This run uses the ASAP7 PDK with modified .lib files. The gates' delay, capacitance and power values were changed, so the results differ from those of the original ASAP7. The other PDK files (.lef, .gds, wire RC) are unchanged.

--- src/rtl/display_pkg.sv ---
`default_nettype none
// ============================================================================
// display_pkg : FSM states, seven-segment patterns and decimal-limit helper
// Revision    : 1.0
// ============================================================================
package display_pkg;

  typedef enum logic [1:0] {
    ST_IDLE  = 2'd0,
    ST_SHIFT = 2'd1,
    ST_DONE  = 2'd2
  } state_e;

  // Active-low, bit order gfedcba
  localparam logic [6:0] SEG_BLANK = 7'b1111111;
  localparam logic [6:0] SEG_DASH  = 7'b0111111;

  localparam logic [6:0] SEG_TABLE [10] = '{
    7'b1000000, 7'b1111001, 7'b0100100, 7'b0110000, 7'b0011001,
    7'b0010010, 7'b0000010, 7'b1111000, 7'b0000000, 7'b0010000
  };

  function automatic logic [63:0] dec_limit(input int digits);
    logic [63:0] lim;
    lim = 64'd1;
    for (int i = 0; i < digits; i++) begin
      lim = lim * 64'd10;
    end
    return lim - 64'd1;
  endfunction

  localparam logic [63:0] DEC_LIMIT_DEFAULT = dec_limit(4);

endpackage
`default_nettype wire

--- src/rtl/seg7_encode.sv ---
`default_nettype none
// ============================================================================
// seg7_encode : BCD nibble to active-low seven-segment pattern
// Revision    : 1.0
// ============================================================================
module seg7_encode
  import display_pkg::*;
(
  input  logic [3:0] nibble,
  output logic [6:0] seg
);

  always_comb begin
    seg = SEG_BLANK;
    if (nibble <= 4'd9) begin
      seg = SEG_TABLE[nibble];
    end
  end

endmodule
`default_nettype wire

--- src/rtl/bcd_hex_display.sv ---
`default_nettype none
// ============================================================================
// bcd_hex_display : captures a binary value, converts it to BCD by sequential
//                   double-dabble and drives blanked/overflow-aware 7-seg digits
// Revision        : 1.0
// ============================================================================
module bcd_hex_display
  import display_pkg::*;
#(
  parameter int DATA_W = 16,
  parameter int DIGITS = 4
) (
  input  logic                  clk,
  input  logic                  rst_n,
  input  logic [DATA_W-1:0]     in,
  output logic [7*DIGITS-1:0]   hex,
  output logic                  busy
);

  localparam int              CNT_W   = $clog2(DATA_W + 1);
  localparam int              BCD_W   = 4 * DIGITS;
  localparam int              HEX_W   = 7 * DIGITS;
  localparam logic [63:0]     LIMIT   = dec_limit(DIGITS);
  localparam logic [HEX_W-1:0] HEX_RST = {{(HEX_W-7){1'b1}}, SEG_TABLE[0]};

  state_e             state_q, state_d;
  logic [DATA_W-1:0]  last_q,  last_d;
  logic [DATA_W-1:0]  sh_q,    sh_d;
  logic [BCD_W-1:0]   bcd_q,   bcd_d;
  logic [CNT_W-1:0]   cnt_q,   cnt_d;
  logic               ovf_q,   ovf_d;
  logic [HEX_W-1:0]   hex_q,   hex_d;

  logic [BCD_W-1:0]   bcd_adj;
  logic [HEX_W-1:0]   hex_enc;
  logic               leading;
  logic [6:0]         seg_w [DIGITS];

  generate
    for (genvar g = 0; g < DIGITS; g++) begin : g_seg
      seg7_encode u_seg (
        .nibble (bcd_q[4*g +: 4]),
        .seg    (seg_w[g])
      );
    end
  endgenerate

  // Double-dabble correction applied before each shift
  always_comb begin
    bcd_adj = bcd_q;
    for (int i = 0; i < DIGITS; i++) begin
      if (bcd_q[4*i +: 4] >= 4'd5) begin
        bcd_adj[4*i +: 4] = bcd_q[4*i +: 4] + 4'd3;
      end
    end
  end

  // Scan from the most significant digit, blanking zeros until the first non-zero
  always_comb begin
    hex_enc = '1;
    leading = 1'b1;
    for (int i = DIGITS - 1; i >= 0; i--) begin
      if (ovf_q) begin
        hex_enc[7*i +: 7] = SEG_DASH;
      end else if (leading && (bcd_q[4*i +: 4] == 4'd0) && (i != 0)) begin
        hex_enc[7*i +: 7] = SEG_BLANK;
      end else begin
        leading           = 1'b0;
        hex_enc[7*i +: 7] = seg_w[i];
      end
    end
  end

  always_comb begin
    state_d = state_q;
    last_d  = last_q;
    sh_d    = sh_q;
    bcd_d   = bcd_q;
    cnt_d   = cnt_q;
    ovf_d   = ovf_q;
    hex_d   = hex_q;
    case (state_q)
      ST_IDLE: begin
        if (in != last_q) begin
          last_d  = in;
          sh_d    = in;
          bcd_d   = '0;
          cnt_d   = '0;
          ovf_d   = (64'(in) > LIMIT);
          state_d = ST_SHIFT;
        end
      end
      ST_SHIFT: begin
        {bcd_d, sh_d} = {bcd_adj, sh_q} << 1;
        cnt_d         = cnt_q + CNT_W'(1);
        if (cnt_q == CNT_W'(DATA_W - 1)) begin
          state_d = ST_DONE;
        end
      end
      ST_DONE: begin
        hex_d   = hex_enc;
        state_d = ST_IDLE;
      end
      default: begin
        state_d = ST_IDLE;
      end
    endcase
  end

  always_ff @(posedge clk) begin
    if (!rst_n) begin
      state_q <= ST_IDLE;
      last_q  <= '0;
      sh_q    <= '0;
      bcd_q   <= '0;
      cnt_q   <= '0;
      ovf_q   <= 1'b0;
      hex_q   <= HEX_RST;
    end else begin
      state_q <= state_d;
      last_q  <= last_d;
      sh_q    <= sh_d;
      bcd_q   <= bcd_d;
      cnt_q   <= cnt_d;
      ovf_q   <= ovf_d;
      hex_q   <= hex_d;
    end
  end

  assign hex  = hex_q;
  assign busy = (state_q != ST_IDLE);

endmodule
`default_nettype wire
--- config.mk ---
export PLATFORM = asap7
export DESIGN_NAME = bcd_hex_display
export DESIGN_NICKNAME = d
export VERILOG_FILES = /design/src/rtl/display_pkg.sv /design/src/rtl/seg7_encode.sv /design/src/rtl/bcd_hex_display.sv
export SDC_FILE = /design/constraint.sdc
export NUM_CORES = 1
export LEC_CHECK = 0
export ABC_AREA = 1
export BUFFER_PORTS_ARGS = -buffer_cell BUFx2_ASAP7_75t_R
export CAP_MARGIN = 25
export CORE_MARGIN = 2.5
export CORE_UTILIZATION = 58
export CORNER = WC
export DETAILED_ROUTE_END_ITERATION = 10
export GPL_ROUTABILITY_DRIVEN = 0
export PLACE_DENSITY = 0.79
export SLEW_MARGIN = 20
export SYNTH_ARGS = -nofsm -noshare
export SYNTH_HDL_FRONTEND = slang
export SYNTH_SLANG_ARGS = --single-unit
export WC_NLDM_LIB_FILES = /design/modified/asap7sc7p5t_AO_RVT_SS_nldm_211120.lib /design/modified/asap7sc7p5t_INVBUF_RVT_SS_nldm_220122.lib /design/modified/asap7sc7p5t_OA_RVT_SS_nldm_211120.lib /design/modified/asap7sc7p5t_SIMPLE_RVT_SS_nldm_211120.lib /design/modified/asap7sc7p5t_SEQ_RVT_SS_nldm_220123.lib
--- constraint.sdc ---
# times in ps, capacitances in fF
create_clock -name clk -period 785 [get_ports clk]
set_input_delay 78.5 -clock clk [delete_from_list [all_inputs] [get_ports clk]]
set_output_delay 78.5 -clock clk [all_outputs]
set_load 2 [all_outputs]
--- asap7_excerpts/config.mk ---
# Excerpt of asap7/config.mk
# A value set with ?= is a default, which the design's own settings replace.
export DONT_USE_CELLS          = *x1p*_ASAP7* *xp*_ASAP7*
export DONT_USE_CELLS          += SDF* ICG*
export MIN_ROUTING_LAYER       ?= M2
export MIN_CLK_ROUTING_LAYER   ?= M4
export MAX_ROUTING_LAYER       ?= M7
--- asap7_excerpts/tech.lef ---
# Excerpt of asap7/lef/asap7_tech_1x_201209.lef
LAYER M1
  TYPE ROUTING ;
  DIRECTION VERTICAL ;
  PITCH 0.036 ;
  WIDTH 0.018 ;
END M1
LAYER M2
  TYPE ROUTING ;
  DIRECTION HORIZONTAL ;
  WIDTH 0.018 ;
  PITCH 0.045 0.036 ;
END M2
LAYER M3
  TYPE ROUTING ;
  DIRECTION VERTICAL ;
  PITCH 0.036 ;
  WIDTH 0.018 ;
END M3
LAYER M4
  TYPE ROUTING ;
  DIRECTION HORIZONTAL ;
  PITCH 0.048 ;
  WIDTH 0.024 ;
END M4
LAYER M5
  TYPE ROUTING ;
  DIRECTION VERTICAL ;
  PITCH 0.048 ;
  WIDTH 0.024 ;
END M5
LAYER M6
  TYPE ROUTING ;
  DIRECTION HORIZONTAL ;
  PITCH 0.064 ;
  WIDTH 0.032 ;
END M6
LAYER M7
  TYPE ROUTING ;
  DIRECTION VERTICAL ;
  PITCH 0.064 ;
  WIDTH 0.032 ;
  TYPE ROUTING ;
  DIRECTION VERTICAL ;
END M7
# Excerpt of asap7/lef/asap7sc7p5t_28_R_1x_220121a.lef
SITE asap7sc7p5t
  CLASS CORE ;
  SIZE 0.054 BY 0.270 ;
END asap7sc7p5t
--- asap7_excerpts/setRC.tcl ---
# Excerpt of asap7/setRC.tcl
# Resistance in kohm and capacitance in fF, per um of wire. Final timing uses extracted values instead.
set_layer_rc -layer M2 -resistance 4.62311E-02 -capacitance 1.84542E-01
set_layer_rc -layer M3 -resistance 3.63251E-02 -capacitance 1.53955E-01
set_layer_rc -layer M4 -resistance 2.03083E-02 -capacitance 1.89434E-01
set_layer_rc -layer M5 -resistance 1.93005E-02 -capacitance 1.71593E-01
set_layer_rc -layer M6 -resistance 1.18619E-02 -capacitance 1.76146E-01
set_layer_rc -layer M7 -resistance 1.25311E-02 -capacitance 1.47030E-01
set_wire_rc -signal -resistance 3.23151E-02 -capacitance 1.73323E-01
set_wire_rc -clock -resistance 5.13971E-02 -capacitance 1.44549E-01
--- asap7_excerpts/modified/cells.lib ---
/* Modified .lib (not the original ASAP7 values) */
/* An excerpt, not the whole library; the values are the modified ones that the flow read. It holds,
   for a selection of cell families, the type with the most total area after synthesis of the first
   run. It also covers part of the worst setup path after synthesis of the first run. Delay tables
   are given for some arcs of that path, cut to the rows and columns near its slews and loads. Where
   several tables fit an arc's edges, the slowest sets its delay; tables that set no delay on this
   path are left out. The other tables are samples, cut to their first index points. All files have
   the units and conditions of the first. Other cells, attributes and tables are omitted. */
/* /design/modified/asap7sc7p5t_AO_RVT_SS_nldm_211120.lib (modified) */
library (asap7sc7p5t_AO_RVT_SS_nldm_211120) {
  delay_model : table_lookup;
  capacitive_load_unit (1,ff);
  leakage_power_unit : "1pW";
  time_unit : "1ps";
  voltage_unit : "1V";
  nom_voltage : 0.63;
  lu_table_template (delay_template_7x7_x1) {
    variable_1 : input_net_transition;
    variable_2 : total_output_net_capacitance;
  }
  cell (AO21x1_ASAP7_75t_R) {
    area : 0.08748;
    leakage_power () {
      value : 2090.2;
    }
    pin (Y) {
      direction : output;
      function : "(A1 * A2) + (B)";
      timing () {
        related_pin : "A1";
        timing_sense : positive_unate;
        timing_type : combinational;
        cell_rise (delay_template_7x7_x1) {
          index_1 ("5, 10, 20");
          index_2 ("0.72, 1.44, 2.88");
          values ( \
            "31.3989, 38.0804, 50.3903", \
            "33.0057, 39.6911, 51.9992", \
            "36.1134, 42.7552, 55.0674" \
          );
        }
      }
    }
    pin (A1) {
      direction : input;
      capacitance : 0.514506;
    }
    pin (A2) {
      direction : input;
      capacitance : 0.528252;
    }
    pin (B) {
      direction : input;
      capacitance : 0.529141;
    }
  }
}
/* /design/modified/asap7sc7p5t_INVBUF_RVT_SS_nldm_220122.lib (modified) */
library (asap7sc7p5t_INVBUF_RVT_SS_nldm_211120) {
  lu_table_template (delay_template_7x7_x1) {
    variable_1 : input_net_transition;
    variable_2 : total_output_net_capacitance;
  }
  power_lut_template (power_template_7x7_x1) {
    variable_1 : input_transition_time;
    variable_2 : total_output_net_capacitance;
  }
  cell (BUFx2_ASAP7_75t_R) {
    area : 0.0729;
    leakage_power () {
      value : 2168.78;
    }
    pin (Y) {
      direction : output;
      function : "A";
    }
    pin (A) {
      direction : input;
      capacitance : 0.43559;
    }
  }
  cell (BUFx6f_ASAP7_75t_R) {
    area : 0.1458;
    pin (Y) {
      direction : output;
      function : "A";
      timing () {
        related_pin : "A";
        timing_sense : positive_unate;
        timing_type : combinational;
        cell_fall (delay_template_7x7_x1) {
          index_1 ("40, 80");
          index_2 ("5.76, 11.52");
          values ( \
            "49.6522, 56.7845", \
            "62.8451, 70.403" \
          );
        }
      }
    }
    pin (A) {
      direction : input;
      capacitance : 0.962546;
    }
  }
  cell (INVx1_ASAP7_75t_R) {
    area : 0.04374;
    leakage_power () {
      value : 834.446;
    }
    pin (Y) {
      direction : output;
      function : "!A";
      internal_power () {
        related_pin : "A";
        rise_power (power_template_7x7_x1) {
          index_1 ("5, 10, 20");
          index_2 ("0.72, 1.44, 2.88");
          values ( \
            "0.0824554, 0.0837283, 0.0846332", \
            "0.0800983, 0.0819127, 0.0829793", \
            "0.0773975, 0.0786519, 0.0799886" \
          );
        }
      }
    }
    pin (A) {
      direction : input;
      capacitance : 0.549828;
    }
  }
  cell (INVx2_ASAP7_75t_R) {
    area : 0.05832;
    pin (Y) {
      direction : output;
      function : "!A";
      timing () {
        related_pin : "A";
        timing_sense : negative_unate;
        timing_type : combinational;
        cell_rise (delay_template_7x7_x1) {
          index_1 ("5, 10, 20");
          index_2 ("1.44, 2.88");
          values ( \
            "10.078, 15.1828", \
            "11.9283, 17.1137", \
            "15.7287, 21.1337" \
          );
        }
      }
    }
    pin (A) {
      direction : input;
      capacitance : 1.05389;
    }
  }
}
/* /design/modified/asap7sc7p5t_OA_RVT_SS_nldm_211120.lib (modified) */
library (asap7sc7p5t_OA_RVT_SS_nldm_211120) {
  lu_table_template (delay_template_7x7_x1) {
    variable_1 : input_net_transition;
    variable_2 : total_output_net_capacitance;
  }
  cell (OAI21x1_ASAP7_75t_R) {
    area : 0.11664;
    leakage_power () {
      value : 2997.46;
    }
    pin (Y) {
      direction : output;
      function : "(!A1 * !A2) + (!B)";
      timing () {
        related_pin : "A1";
        timing_sense : negative_unate;
        timing_type : combinational;
        cell_rise (delay_template_7x7_x1) {
          index_1 ("5, 10, 20");
          index_2 ("0.72, 1.44, 2.88");
          values ( \
            "21.7614, 28.4952, 41.7558", \
            "23.793, 30.4947, 43.8507", \
            "28.1497, 34.8683, 48.2488" \
          );
        }
      }
    }
    pin (A1) {
      direction : input;
      capacitance : 0.884286;
    }
    pin (A2) {
      direction : input;
      capacitance : 0.751956;
    }
    pin (B) {
      direction : input;
      capacitance : 1.0041;
    }
  }
}
/* /design/modified/asap7sc7p5t_SIMPLE_RVT_SS_nldm_211120.lib (modified) */
library (asap7sc7p5t_SIMPLE_RVT_SS_nldm_211120) {
  lu_table_template (delay_template_7x7_x1) {
    variable_1 : input_net_transition;
    variable_2 : total_output_net_capacitance;
  }
  power_lut_template (power_template_7x7_x1) {
    variable_1 : input_transition_time;
    variable_2 : total_output_net_capacitance;
  }
  cell (AND3x1_ASAP7_75t_R) {
    area : 0.08748;
    leakage_power () {
      value : 1145.93;
    }
    pin (Y) {
      direction : output;
      function : "(A * B * C)";
      timing () {
        related_pin : "A";
        timing_sense : positive_unate;
        timing_type : combinational;
        cell_rise (delay_template_7x7_x1) {
          index_1 ("5, 10, 20");
          index_2 ("0.72, 1.44, 2.88");
          values ( \
            "47.5736, 56.2279, 71.2419", \
            "49.3694, 57.9727, 73.0296", \
            "53.4857, 62.1143, 77.1606" \
          );
        }
      }
    }
    pin (A) {
      direction : input;
      capacitance : 0.378581;
    }
    pin (B) {
      direction : input;
      capacitance : 0.352682;
    }
    pin (C) {
      direction : input;
      capacitance : 0.352137;
    }
  }
  cell (NAND3x1_ASAP7_75t_R) {
    area : 0.16038;
    leakage_power () {
      value : 1674.47;
    }
    pin (Y) {
      direction : output;
      function : "(!A) + (!B) + (!C)";
      timing () {
        related_pin : "A";
        timing_sense : negative_unate;
        timing_type : combinational;
        cell_fall (delay_template_7x7_x1) {
          index_1 ("20, 40, 80");
          index_2 ("0.72, 1.44");
          values ( \
            "12.4978, 15.5749", \
            "15.7488, 19.9122", \
            "19.5173, 25.3028" \
          );
        }
      }
      internal_power () {
        related_pin : "C";
        rise_power (power_template_7x7_x1) {
          index_1 ("5, 10, 20");
          index_2 ("0.72, 1.44, 2.88");
          values ( \
            "0.536819, 0.537325, 0.537726", \
            "0.531997, 0.53242, 0.533429", \
            "0.521634, 0.524482, 0.523179" \
          );
        }
      }
    }
    pin (A) {
      direction : input;
      capacitance : 0.952187;
    }
    pin (B) {
      direction : input;
      capacitance : 0.925177;
    }
    pin (C) {
      direction : input;
      capacitance : 0.884231;
    }
  }
  cell (NOR2x1_ASAP7_75t_R) {
    area : 0.08748;
    leakage_power () {
      value : 1623.04;
    }
    pin (Y) {
      direction : output;
      function : "(!A * !B)";
    }
    pin (A) {
      direction : input;
      capacitance : 0.959009;
    }
    pin (B) {
      direction : input;
      capacitance : 0.974767;
    }
  }
  cell (NOR2x2_ASAP7_75t_R) {
    area : 0.1458;
    pin (Y) {
      direction : output;
      function : "(!A * !B)";
      timing () {
        related_pin : "A";
        timing_sense : negative_unate;
        timing_type : combinational;
        cell_fall (delay_template_7x7_x1) {
          index_1 ("10, 20, 40, 80");
          index_2 ("1.44, 2.88, 5.76, 11.52");
          values ( \
            "15.8116, 20.0933, 28.3912, 44.7563", \
            "20.1137, 24.3903, 32.6751, 49.0567", \
            "27.2411, 32.7317, 41.604, 57.7519", \
            "37.5182, 44.8813, 56.9131, 75.9548" \
          );
        }
      }
    }
    pin (A) {
      direction : input;
      capacitance : 1.84633;
    }
    pin (B) {
      direction : input;
      capacitance : 1.96576;
    }
  }
  cell (OR3x1_ASAP7_75t_R) {
    area : 0.08748;
    leakage_power () {
      value : 1742.52;
    }
    pin (Y) {
      direction : output;
      function : "(A) + (B) + (C)";
      timing () {
        related_pin : "A";
        timing_sense : positive_unate;
        timing_type : combinational;
        cell_rise (delay_template_7x7_x1) {
          index_1 ("5, 10");
          index_2 ("0.72, 1.44");
          values ( \
            "21.9459, 27.5056", \
            "23.9354, 29.5225" \
          );
        }
      }
    }
    pin (A) {
      direction : input;
      capacitance : 0.466802;
    }
    pin (B) {
      direction : input;
      capacitance : 0.434268;
    }
    pin (C) {
      direction : input;
      capacitance : 0.43471;
    }
  }
  cell (XOR2x2_ASAP7_75t_R) {
    area : 0.16038;
    leakage_power () {
      value : 3489.02;
    }
    pin (Y) {
      direction : output;
      function : "(A * !B) + (!A * B)";
      timing () {
        related_pin : "B";
        timing_sense : positive_unate;
        timing_type : combinational;
        when : "!A";
        cell_fall (delay_template_7x7_x1) {
          index_1 ("40, 80, 160");
          index_2 ("1.44, 2.88");
          values ( \
            "44.9127, 50.0482", \
            "52.8823, 58.1113", \
            "64.2601, 69.8697" \
          );
        }
      }
    }
    pin (A) {
      direction : input;
      capacitance : 0.652386;
    }
    pin (B) {
      direction : input;
      capacitance : 0.69389;
    }
  }
}
/* /design/modified/asap7sc7p5t_SEQ_RVT_SS_nldm_220123.lib (modified) */
library (asap7sc7p5t_SEQ_RVT_SS_nldm_220123) {
  lu_table_template (delay_template_7x7) {
    variable_1 : input_net_transition;
    variable_2 : total_output_net_capacitance;
  }
  power_lut_template (passive_power_template_7x1) {
    variable_1 : input_transition_time;
  }
  cell (DFFHQNx1_ASAP7_75t_R) {
    area : 0.2916;
    leakage_power () {
      value : 5131.63;
    }
    pin (QN) {
      direction : output;
      function : "IQN";
      timing () {
        related_pin : "CLK";
        timing_sense : non_unate;
        timing_type : rising_edge;
        cell_fall (delay_template_7x7) {
          index_1 ("5, 10, 20");
          index_2 ("0.72, 1.44");
          values ( \
            "82.0425, 91.9293", \
            "84.1999, 94.0815", \
            "88.5062, 98.3879" \
          );
        }
      }
    }
    pin (CLK) {
      direction : input;
      capacitance : 0.317113;
      internal_power () {
        when : "(!D * !QN)";
        fall_power (passive_power_template_7x1) {
          index_1 ("5, 10");
          values ( \
            "0.446789, 0.444707" \
          );
        }
      }
    }
    pin (D) {
      direction : input;
      capacitance : 0.372555;
    }
    ff (IQN,IQNN) {
      clocked_on : "CLK";
      next_state : "!D";
    }
  }
}
Results with the modified .lib:
# == Word level (Yosys, flattened, before mapping) ==
# Memories as Yosys holds them, arrays and structs flattened.
# Cells that the tools add are included.
# classes
bitwise,4
reduce_logical,11
muxes,36
shifts,0
eq_ne,6
div,0
multipliers,0
order_cmp,13
n_addsub,5
# op_table
operator,count
two-way mux 7 bit,19
case mux 16 bit (2 select lines),2
two-way mux 16 bit,2
"greater-or-equal comparator 5 bit, second input constant",4
NOT 4 -> 5 bit,4
"greater-or-equal comparator 4 x 3 -> 1 bit, second input constant",4
"greater-than comparator 16 x 14 -> 1 bit, second input constant",1
"less-or-equal comparator 4 bit, second input constant",4
!= test 16 bit,1
"adder 4 x 2 -> 4 bit, second input constant",3
zero test 4 bit,3
two-way mux 4 bit,3
case mux 5 bit (2 select lines),1
AND reduction 2 bit,3
"adder 5 x 1 -> 5 bit, second input constant",1
"equality test 5 x 4 -> 1 bit, second input constant",1
two-way mux 5 bit,1
two-way mux 1 bit,4
two-way mux 2 bit,2
"!= test 2 bit, second input constant",2
case mux 2 bit (2 select lines),1
nonzero test 2 bit,2
"adder 3 x 2 -> 3 bit, second input constant",1
two-way mux 3 bit,1
4 further kinds,5
# word_totals
mem_count,4
mem_bits_ro,448
word_cells,86
ramBits,0
register_bits,84
output_inout_bits,29
latch_bits,0
# memory_table
memory,depth,width,rd,rd_ports_with_merged_regs,write_ports,line,text
(name not given),16,7,1,0,0,seg7_encode.sv:16,seg = SEG_TABLE[nibble];
(name not given),16,7,1,0,0,seg7_encode.sv:16,
(name not given),16,7,1,0,0,seg7_encode.sv:16,
(name not given),16,7,1,0,0,seg7_encode.sv:16,

# == Logic depth before layout (Yosys ltp) ==
# Gate-level depths: netlist of the first run.
# depth
ltp_word,9
ltp_mapped,11

# == Hierarchy ==
# A second synthesis of the first run with hierarchy kept.
# hier_totals
hier_cells,738
hier_area_um2,87.028
# by_module_without_submodules
module,cells_per_inst,area_each_um2,instances
bcd_hex_display,625,76.064,1
seg7_encode (g_seg[2].u_seg),31,3.251,1
seg7_encode (g_seg[1].u_seg),28,2.697,1
seg7_encode (g_seg[3].u_seg),26,2.537,1
seg7_encode (g_seg[0].u_seg),28,2.479,1

# == Worst setup path before layout of the first run ==
# OpenSTA, ideal clock, no wires.
# synth_timing
path_kind,reg2reg
from,register last_q[10]
to,register sh_q[12]
slack_ps,351.3
t_arrival_ps,401.1
stages_incl_launch_ff,12
synth_period_minus_slack_ps,433.7
setup_time_ps,32.6
path_cell_list,DFFHQNx1 XOR2x2 NAND2x1 INVx1 NAND2x1 NOR2x2 NAND3x2 NAND2x2 BUFx6f NAND2x1 NAND3x1 INVx2
# synth_via
elab_chain_cells,3
# synth_rtl
element,line,text
start: declaration,bcd_hex_display.sv:27,"logic [DATA_W-1:0] last_q, last_d;"
start signal: assignment,bcd_hex_display.sv:121,last_q <= last_d;
!= test 16 bit,bcd_hex_display.sv:84,if (in != last_q) begin
!= test 2 bit (no line),--,
AND reduction 2 bit (no line),--,
end signal: assignment,bcd_hex_display.sv:114,sh_q <= '0;
end signal: assignment,bcd_hex_display.sv:122,sh_q <= sh_d;
end: declaration,bcd_hex_display.sv:28,"logic [DATA_W-1:0] sh_q, sh_d;"
# Every way passes these cells.
# A chain may end at the register's enable or synchronous reset.

# == Final worst setup path of the first run ==
# layout_timing
from,register state_q[0]
to,register bcd_q[0]
# layout_via
elab_chain_cells,3
word_cells_on_any_way,6
classes_between,2 x eq/ne; 1 x mux; 3 x reduce/logical
# layout_rtl
element,line,text
start: declaration,bcd_hex_display.sv:26,"state_e state_q, state_d;"
start signal: assignment,bcd_hex_display.sv:120,state_q <= state_d;
equality test 2 x 1 -> 1 bit / zero test 2 bit (equally long branches),bcd_hex_display.sv:82,case (state_q)
nonzero test 2 bit (no line) / != test 2 bit (equally long branches),--,
AND reduction 2 bit (no line),--,
end signal: assignment,bcd_hex_display.sv:115,bcd_q <= '0;
end signal: assignment,bcd_hex_display.sv:123,bcd_q <= bcd_d;
end: declaration,bcd_hex_display.sv:29,"logic [BCD_W-1:0] bcd_q, bcd_d;"
# Several ways; a longest one is shown, not always the timed one.

# == The excerpt's cells in the synthesized netlist of the first run ==
# synth_cells_by_type
cell_type,count,total_area_um2
DFFHQNx1,84,24.494
NAND3x1,82,13.151
INVx1,150,6.561
AO21x1,60,5.249
XOR2x2,19,3.047
OAI21x1,26,3.033
BUFx2,26,1.895
OR3x1,17,1.487
NOR2x1,13,1.137
INVx2,14,0.816
BUFx6f,4,0.583
NOR2x2,2,0.292
AND3x1,3,0.262
other types (14),202,19.552
total,702,81.561

# == Cell delays on the worst setup path before layout of the first run ==
# OpenSTA, ideal clock, no wires.
# synth_launch
path_kind,reg2reg
launch_clk_at_ps,0.0
# synth_arcs
cell_type,pins,edge_in_out,in_slew_ps,fanout,output_load_fF,cell_delay_ps
DFFHQNx1,CLK->QN,rise->fall,0.0,2,1.39,89.1
XOR2x2,B->Y,fall->fall,47.0,1,0.71,43.7
NAND2x1,A->Y,fall->rise,14.3,1,0.55,15.1
INVx1,A->Y,rise->fall,16.8,1,0.71,13.3
NAND2x1,A->Y,fall->rise,13.0,1,1.79,22.0
NOR2x2,A->Y,rise->fall,31.8,2,3.34,30.7
NAND3x2,B->Y,fall->rise,32.6,10,9.63,48.3
NAND2x2,B->Y,rise->fall,82.8,9,7.09,39.4
BUFx6f,A->Y,fall->fall,47.0,10,7.32,53.9
NAND2x1,B->Y,fall->rise,26.0,1,0.95,18.4
NAND3x1,A->Y,rise->fall,29.1,1,1.05,15.6
INVx2,A->Y,fall->rise,19.7,1,0.37,11.6
# synth_capture
t_arrival_ps,401.1
t_required_ps,752.4
slack_ps,351.3

Results with the modified .lib:
==> flow_metrics.env, run 1 <==
export IMPL_outcome="complete, no violations"
export IMPL_finalSetupViolCount=0
export IMPL_grt_pass1_vias=4977
export IMPL_h_tree_depth=3
export IMPL_hold_buffers=0
export IMPL_grt_busiest_layer="M2"
export IMPL_die_x_um=16.86
export IMPL_crit_slowest_cell="NAND2x2"
export IMPL_track_usage_pct=5.934
export IMPL_maxCapViolations=0
export IMPL_regToRegEndpoint="bcd_q[0]$_SDFFE_PN0P_"
export IMPL_die_h_um=16.86
export IMPL_grt_remaining_overflow=0
export IMPL_slew_viol_final=0
export IMPL_min_period_ps=563.1
export IMPL_cts_buffer_depth=2
export IMPL_synth_seq_cells=84
export IMPL_grt_max_degree=42
export IMPL_synth_top_area_share_pct=30.03
export IMPL_placed_area_um2=84.91
export IMPL_yosys_warnings=1
export IMPL_worstSetupPathType="reg -> reg"
export IMPL_clock_sinks=84
export IMPL_io_buffers=46
export IMPL_wl_mm=1.337
export IMPL_relSlewSlack_pct=27.88
export IMPL_area_growth_pct=7.454
export IMPL_via_count=5137
export IMPL_syn_inst=702
export IMPL_drive_above_1_share_pct=16.94
export IMPL_skew_ps=8.119
export IMPL_drc=0
export IMPL_synth_area_leader_cell="DFFHQNx1"
export IMPL_hold_ws_ps=12.07
export IMPL_crit_path_max_incr_delay_ps=132
export IMPL_setup_ws_ps=221.9
export IMPL_die_area_um2=284.2
export IMPL_place_ws_ps=219.1
export IMPL_hpwl_um=998
export IMPL_grt_setup_unrepaired="false"
export IMPL_rows=43
export IMPL_fin_setup_tns_ps=0
export IMPL_required_ps=875
export IMPL_avgSynthCellArea_um2=0.1162
export IMPL_final_cells=824
export IMPL_m3_usage_pct=11.87
export IMPL_ir_worst_vdd_uv=1146
export IMPL_drt_iter0_drc=110
export IMPL_powerDensity_nw_per_um2=2266
export IMPL_io_pins=47
export IMPL_reg2reg_slack_ps=222
export IMPL_endpoint="bcd_q[0]$_SDFFE_PN0P_"
export IMPL_worstSetupEndpointType="flip-flop"
export IMPL_clk_pin_slew_ps=43
export IMPL_ys_seq_area_share_pct=30.03
export IMPL_r2r_start="state_q[0]$_SDFFE_PN0P_"
export IMPL_num_antenna_cells=0
export IMPL_reg2regPathDepth=6
export IMPL_m4_usage_pct=1.785
export IMPL_cp_cell_sequence="NAND2x1, INVx2, NAND3x2, NAND2x2, INVx1, OAI21x1"
export IMPL_arrival_ps=653
export IMPL_initial_core_util_pct=59.68
export IMPL_routed_via_density=6.234
export IMPL_crit_start="state_q[0]$_SDFFE_PN0P_"
export IMPL_cts_tree="built"
export IMPL_dp_cells=804
export IMPL_cp_start_kind="flip-flop"
export IMPL_syn_num_nets=720
export IMPL_cts_made_buffers=9
export IMPL_worstMarginPinSlew_ps=230.8
export IMPL_hold_viol_final=0
export IMPL_drtPass1Iterations=4
export IMPL_layout_nets=751
export IMPL_final_area_um2=87.64
export IMPL_grt_pass1_wl_mm=2.261
export IMPL_p_leak_uw=1.394
export IMPL_wl_per_cell_um=1.623
export IMPL_core_um2=136.7
export IMPL_synth_area_top_cells="DFFHQNx1, NAND3x1, NAND2x1"
export IMPL_period_share_pct=71.74
export IMPL_insertion_delay_ps=119
export IMPL_synth_area_um2=81.56
export IMPL_min_delay_path_class="in -> reg"
export IMPL_grt_util_m2_pct=13.17
export IMPL_cts_root_buf="BUFx4"
export IMPL_ys_types=27
export IMPL_path_max_fanout=36
export IMPL_ant_nets=0
export IMPL_fmax_mhz=1776
export IMPL_cts_setup_buffers=0
export IMPL_post_cts_resized=0
critical path, delay by kind of cell, from the launching register on:
kind                   cells  cell delay (ps)
AO/OA/AOI/OAI              1               37
buffers and inverters      2              141
flip-flops                 1              115
AND/OR/NAND/NOR            3              233
how the worst min path moves through the flow:
stage | from | to | slack, ps | cells past startpoint
after floorplan | sh_q[15]$_SDFFE_PN0P_ | sh_q[15]$_SDFFE_PN0P_ | 101 | 3
after global placement | sh_q[15]$_SDFFE_PN0P_ | sh_q[15]$_SDFFE_PN0P_ | 106 | 3
after detailed placement | hex[11]$_SDFFE_PN1P_ | hex[11]$_SDFFE_PN1P_ | 108 | 3
after CTS | in[0] | last_q[0]$_SDFFE_PN0P_ | 7 | 3
after global routing | in[0] | sh_q[0]$_SDFFE_PN0P_ | 3 | 3
final | in[0] | last_q[0]$_SDFFE_PN0P_ | 12 | 3
placed cells by master (no fill, tap or decap), drive strengths merged:
| master | count |
|---|---|
| OAI22 | 3 |
| OR3 | 17 |
| AOI22 | 1 |
| AND3 | 3 |
| AO22 | 2 |
| OR2 | 2 |
| BUF | 70 |
| OA21 | 9 |
| AO221 | 2 |
| AOI21 | 23 |
| AO21 | 60 |
| NAND2 | 150 |
| OR4 | 2 |
| NOR2 | 15 |
| OAI21 | 26 |
| XNOR2 | 2 |
| DFFHQN | 84 |
| NAND3 | 83 |
| XOR2 | 19 |
| INV | 165 |
registers in the layout, summed over array words and instances, names as in the netlist:
| register | flops |
|---|---|
| ovf_q | 1 |
| state_q | 2 |
| sh_q | 16 |
| bcd_q | 16 |
| last_q | 16 |
| hex | 28 |
| cnt_q | 5 |
cells in the mapped netlist:
cell type,n
AO22x1,2
AOI22x1,1
AND3x1,3
DFFHQNx1,84
XNOR2x2,2
BUFx3,2
AO21x1,60
NOR2x1,13
OAI21x1,26
BUFx2,26
OAI22x1,3
BUFx6f,4
AOI21x1,23
NOR2x2,2
OR3x1,17
NAND2x2,3
OR2x2,2
NAND3x1,82
INVx2,14
INVx1,150
OA21x2,9
NAND2x1,147
OR4x1,2
XOR2x2,19
NAND3x2,1
BUFx5,3
AO221x1,2
per-stage QoR:
step / total power (uW) / utilization, %
after floorplan: 137.3 / -
after global placement: 140.7 / 62.13
after detailed placement: 141.4 / 62.13
after CTS: 198.9 / 63.46
after global routing: 205.5 / 64.12
final: 198.6 / 64.12
kinds of logic after synthesis:
kind of cell | count (synthesis) | share of synthesized area [%]
simple gates | 272 | 37.15
xor+xnor | 21 | 4.129
flops | 84 | 30.03
compound gates | 126 | 15.96
buf+inv | 199 | 12.73
area by class of cell:
cell class              instances  area, um^2
multi-input cells             419       46.69
flip-flops and latches         84       24.51
repair buffers                 55       4.724
inverters                     164       7.392
well taps                      86       2.508
clock inverters                 1     0.07290
fillers                       739       49.03
clock buffers                  15       1.750
routing by layer:
layer	up-vias	routed length [um]	share of wire [%]
M7	-	0	0
M6	0	0	0
M5	0	36	2.7
M4	27	92	6.9
M3	170	655	49
M2	2726	553	41
M1	2214	-	-
report_power, final:
part / switching, uW / internal, uW / total (uW)
Combinational: 16.1 / 16.6 / 33.6
Sequential: 2.42 / 102 / 104
Clock: 27.5 / 33.1 / 60.6
No activity file was read; power rests on OpenSTA's default activity.
==> run 2: changes to the inputs <==
ABC_AREA = 0   (was 1)
CORE_UTILIZATION = 55   (was 58)
clock period = 506 ps   (was 785 ps; I/O delays follow)
Results with the modified .lib:
==> flow_metrics.env, run 2 <==
export IMPL_outcome="finished, violations left"
export IMPL_violations="setup timing"
export IMPL_avgSynthCellArea_um2=0.1247
export IMPL_fillCellCount=708
export IMPL_routed_via_density=7.656
export IMPL_place_ws_ps=-75.24
export IMPL_arrival_ps=638
export IMPL_drc=0
export IMPL_grt_pass1_vias=5670
export IMPL_ir_worst_vdd_uv=1217
export IMPL_num_antenna_cells=0
export IMPL_required_ps=602
export IMPL_layout_nets=725
export IMPL_yosysMostFrequentCell="INVx1"
export IMPL_worstMarginPinSlew_ps=190.5
export IMPL_reg2reg_slack_ps=-37
export IMPL_hold_viol_final=0
export IMPL_layout_commonest_cell="INVx1"
export IMPL_via_count=6125
export IMPL_worstSetupEndpointType="flip-flop"
export IMPL_ys_seq_area_share_pct=29.80
export IMPL_finalSetupViolCount=42
export IMPL_die_h_um=17.23
export IMPL_p_leak_uw=1.623
export IMPL_drive_above_1_share_pct=41.57
export IMPL_cp_start_kind="flip-flop"
export IMPL_async_flop_share_pct=0
export IMPL_ant_nets=0
export IMPL_cts_root_buf="BUFx4"
export IMPL_cts_buffer_depth=2
export IMPL_yosys_warnings=1
export IMPL_cts_tree="built"
export IMPL_final_cells=800
export IMPL_relSlewSlack_pct=40.46
export IMPL_grt_setup_unrepaired="true"
export IMPL_maxCapViolations=0
export IMPL_die_area_um2=296.7
export IMPL_io_pins=47
export IMPL_min_delay_path_class="in -> reg"
export IMPL_layout_common_cells="INVx1, DFFHQNx1, BUFx3, AO21x1, OA211x2"
export IMPL_core_um2=144.3
export IMPL_setup_ws_ps=-36.61
export IMPL_clock_sinks=84
export IMPL_area_growth_pct=9.773
export IMPL_synth_area_um2=82.20
export IMPL_cts_made_buffers=9
export IMPL_skew_ps=8.638
export IMPL_powerDensity_nw_per_um2=3307
export IMPL_drt_iter0_drc=232
export IMPL_die_x_um=17.23
export IMPL_clk_pin_slew_ps=44
export IMPL_path_max_fanout=8
export IMPL_worstSetupPathType="reg -> reg"
export IMPL_largest_reg_flops=28
export IMPL_synth_area_leader_cell="DFFHQNx1"
export IMPL_wl_per_cell_um=2.166
export IMPL_track_usage_pct=6.990
export IMPL_period_share_pct=107.2
export IMPL_drtPass1Iterations=4
export IMPL_min_period_ps=542.6
export IMPL_h_tree_depth=3
export IMPL_initial_core_util_pct=56.95
export IMPL_synth_seq_cells=84
export IMPL_synth_common_cells="INVx1, DFFHQNx1, BUFx2"
export IMPL_syn_inst=659
export IMPL_wl_mm=1.733
export IMPL_dp_cells=770
export IMPL_io_buffers=46
export IMPL_ys_types=36
export IMPL_slew_viol_final=0
export IMPL_insertion_delay_ps=119
export IMPL_rows=44
export IMPL_fmax_mhz=1843
export IMPL_syn_num_nets=677
export IMPL_hpwl_mm=1.212
export IMPL_grt_remaining_overflow=0
export IMPL_synth_top_area_share_pct=29.80
export IMPL_synth_area_top_cells="DFFHQNx1, OA211x2, AO21x1"
export IMPL_grt_max_degree=27
export IMPL_grt_pass1_wl_mm=2.804
export IMPL_synth_main_ff_cell="DFFHQNx1"
run 2: cell count changes in the layout (fill, tap and decap cells not counted), sizes merged, moves of 9 or more:
cell,delta
AO22,+12
AND2,+16
AOI21,-16
OA211,+54
AND3,+14
NAND3,-83
AND4,+9
AO221,+19
NAND2,-110
AO211,+15
BUF,+61
INV,-78
OA21,+27
OR2,+18
run 2: worst max-delay path: stages, from the launching register on:
cell,delay (ps)
DFFHQNx1,109
XOR2x1,39
AND4x1,79
AND5x2,111
BUFx6f,65
AO211x2,59
OA211x2,56
run 2: metal layers:
layer  vias to the layer above  wire, um  track usage [%]
M7                           -         0                0
M6                           0         0                0
M5                           0        43            1.907
M4                          41       180            1.919
M3                         372       891            14.71
M2                        3335       618            15.07
M1                        2377         -                -
run 2: logic make-up (layout without fill, tap and decap cells):
kind of cell    Yosys count  in the layout  synth area share (%)
compound gates          243            243                 36.31
xor+xnor                 24             24                 4.824
buf+inv                 166            218                 13.41
flops                    84             84                 29.80
simple gates            142            143                 15.66
run 2: final timing paths:
path / from / cells after the start / endpoint
worst max-delay path: last_q[2]$_SDFFE_PN0P_ / 6 / last_q[6]$_SDFFE_PN0P_
worst max register to register: last_q[2]$_SDFFE_PN0P_ / 6 / last_q[6]$_SDFFE_PN0P_
worst min register to register: hex[9]$_SDFFE_PN1P_ / 1 / hex[9]$_SDFFE_PN1P_
worst min-delay path: rst_n / 2 / sh_q[2]$_SDFFE_PN0P_
run 2: repair_timing:
item                       CTS  global route
setup buffers                4             5
setup endpoints to repair   42            43
hold buffers                 0             0
gates resized for setup     14             1
pin swaps                   17            11
cloned                       2             1
run 2: through the flow:
step           area [um^2]  utilization (%)  power (uW)  hold WS [ps]  TNS [ps]
6_report             90.24            62.52       298.4         14.13     -1010
5_1_grt              90.24            62.52       306.2         8.391     -1472
4_1_cts              89.29            61.86       298.0         11.59    -274.4
3_5_place_dp         86.17            59.70       208.2         96.04     -2006
3_3_place_gp         86.17            59.70       207.3         94.01     -1621
2_1_floorplan        82.36                -       201.8         91.53    -891.0
run 2: final cells by class:
type                       instances  area (um^2)  share of cell area (%)
multi-input combinational        410        47.40                   52.53
sequential                        84        24.51                   27.16
timing repair buffer             115        10.15                   11.25
inverter                          87        3.805                   4.217
tap                               88        2.566                   2.844
clock buffer                      16        1.808                   2.004
run 2: report_power, final:
part / leakage (uW) / switching [uW] / internal [uW]
Combinational: 1.19 / 19.4 / 22.4
Sequential: 0.395 / 3.99 / 157
Clock: 0.0350 / 41.5 / 52.2
Total: 1.62 / 64.8 / 232
==> run 3: changes to the inputs <==
BUFFER_PORTS_ARGS = default   (was -buffer_cell BUFx2_ASAP7_75t_R)
CORE_UTILIZATION = 58   (was 55)
DONT_BUFFER_PORTS = 1   (was default)
PLACE_DENSITY = 0.76   (was 0.79)
clock period = 540 ps   (was 506 ps; I/O delays follow)
Results with the modified .lib:
==> flow_metrics.env, run 3 (synthesis gave the netlist of run 2 again) <==
export IMPL_relSlewSlack_pct=23.57
export IMPL_skew_ps=7.169
export IMPL_cp_start_kind="flip-flop"
export IMPL_track_usage_pct=6.807
export IMPL_cts_root_buf="BUFx4"
export IMPL_via_count=5946
export IMPL_core_um2=137.3
export IMPL_worstMarginPinSlew_ps=244.6
export IMPL_rows=43
export IMPL_min_period_ps=524.7
export IMPL_drc=0
export IMPL_routed_via_density=7.834
export IMPL_area_growth_pct=4.966
export IMPL_crit_start="last_q[7]$_SDFFE_PN0P_"
export IMPL_layout_common_cells="INVx1, DFFHQNx1, AO21x1, OA211x2, BUFx2"
export IMPL_fin_setup_tns_ps=0
export IMPL_grt_setup_unrepaired="false"
export IMPL_cts_made_buffers=9
export IMPL_h_tree_depth=3
export IMPL_setup_ws_ps=15.35
export IMPL_path_max_fanout=12
export IMPL_worstSetupEndpointType="flip-flop"
export IMPL_hold_viol_final=0
export IMPL_outcome="complete, no violations"
export IMPL_place_ws_ps=-11.05
export IMPL_arrival_ps=618
export IMPL_die_area_um2=285.7
export IMPL_cts_tree="built"
export IMPL_worstSetupPathType="reg -> reg"
export IMPL_ant_nets=0
export IMPL_largest_reg_flops=28
export IMPL_drive_above_1_share_pct=38.48
export IMPL_grt_pass1_wl_mm=2.586
export IMPL_r2r_start="last_q[7]$_SDFFE_PN0P_"
export IMPL_hold_ws_ps=9.255
export IMPL_ir_worst_vdd_uv=1308
export IMPL_io_pins=47
export IMPL_grt_remaining_overflow=0
export IMPL_io_buffers=0
export IMPL_powerDensity_nw_per_um2=3092
export IMPL_die_x_um=16.90
export IMPL_min_delay_path_class="in -> reg"
export IMPL_drtPass1Iterations=4
export IMPL_dp_cells=702
export IMPL_wl_per_cell_um=2.241
export IMPL_grt_pass1_vias=5328
export IMPL_required_ps=633
export IMPL_clk_pin_slew_ps=42
export IMPL_maxCapViolations=0
export IMPL_fmax_mhz=1906
export IMPL_layout_nets=686
export IMPL_min_delay_start="in[12]"
export IMPL_insertion_delay_ps=119
export IMPL_num_antenna_cells=0
export IMPL_cts_buffer_depth=2
export IMPL_final_cells=759
export IMPL_wl_mm=1.701
export IMPL_layout_commonest_cell="INVx1"
export IMPL_drt_m2_wl_um=639
export IMPL_hpwl_mm=1.129
export IMPL_initial_core_util_pct=59.87
export IMPL_drt_iter0_drc=198
export IMPL_slew_viol_final=0
export IMPL_finalSetupViolCount=0
export IMPL_finalPower_uw=266.8
export IMPL_die_h_um=16.90
export IMPL_cts_setup_buffers=0
export IMPL_grt_max_degree=67
export IMPL_dr_wl_m3_um=844
export IMPL_routed_wl_m4_um=182
export IMPL_period_share_pct=97.16
export IMPL_clock_sinks=84
export IMPL_p_leak_uw=1.531
run 3: path summary, 6_finish.rpt:
check / endpoint / slack, ps / depth (start not counted)
setup reg to reg: cnt_q[1]$_SDFFE_PN0P_ / 15 / 5
setup / recovery: cnt_q[1]$_SDFFE_PN0P_ / 15 / 5
hold reg to reg: hex[7]$_SDFFE_PN1P_ / 97 / 1
hold / removal: last_q[12]$_SDFFE_PN0P_ / 9 / 2
run 3: power by group:
group | switching [uW] | internal (uW)
sequential | 3.65 | 147
clock | 39.8 | 41.8
combinational | 15.0 | 17.6
total | 58.5 | 207
run 3: timing repair:
action                                  CTS  global route
gates resized for setup                   1            11
endpoints found under the setup margin   31            47
hold buffers                             33             7
gates cloned                              0             1
hold endpoints to repair                 65            44
run 3: metrics by stage:
step	instance area [um^2]	utilization, %
floorplan	82.33	-
global placement	80.88	58.90
detailed placement	80.88	58.90
CTS	84.97	61.89
global route	86.28	62.84
finish	86.28	62.84
run 3: cell type report:
cell class / count / area (um^2)
clock buffers: 13 / 1.487
clock inverters: 3 / 0.1750
fillers: 712 / 51.02
inverters: 87 / 3.820
multi-input cells: 409 / 47.25
flip-flops and latches: 84 / 24.52
well taps: 86 / 2.508
repair buffers: 77 / 6.517
run 3: routing by layer:
layer	vias up	GRT usage [%]	part of all wire (%)
M6	0	0	0
M1	2296	-	-
M5	0	1.689	2.0
M7	-	0	0
M3	350	13.88	50
M2	3259	14.82	38
M4	41	2.509	11
run 3: critical path, cell delays in order, from the launching register on:
cell and delay (ps):
DFFHQNx1 111, XOR2x1 37, AND4x1 71, AND5x2 100, AND3x4 101, OA211x2 77
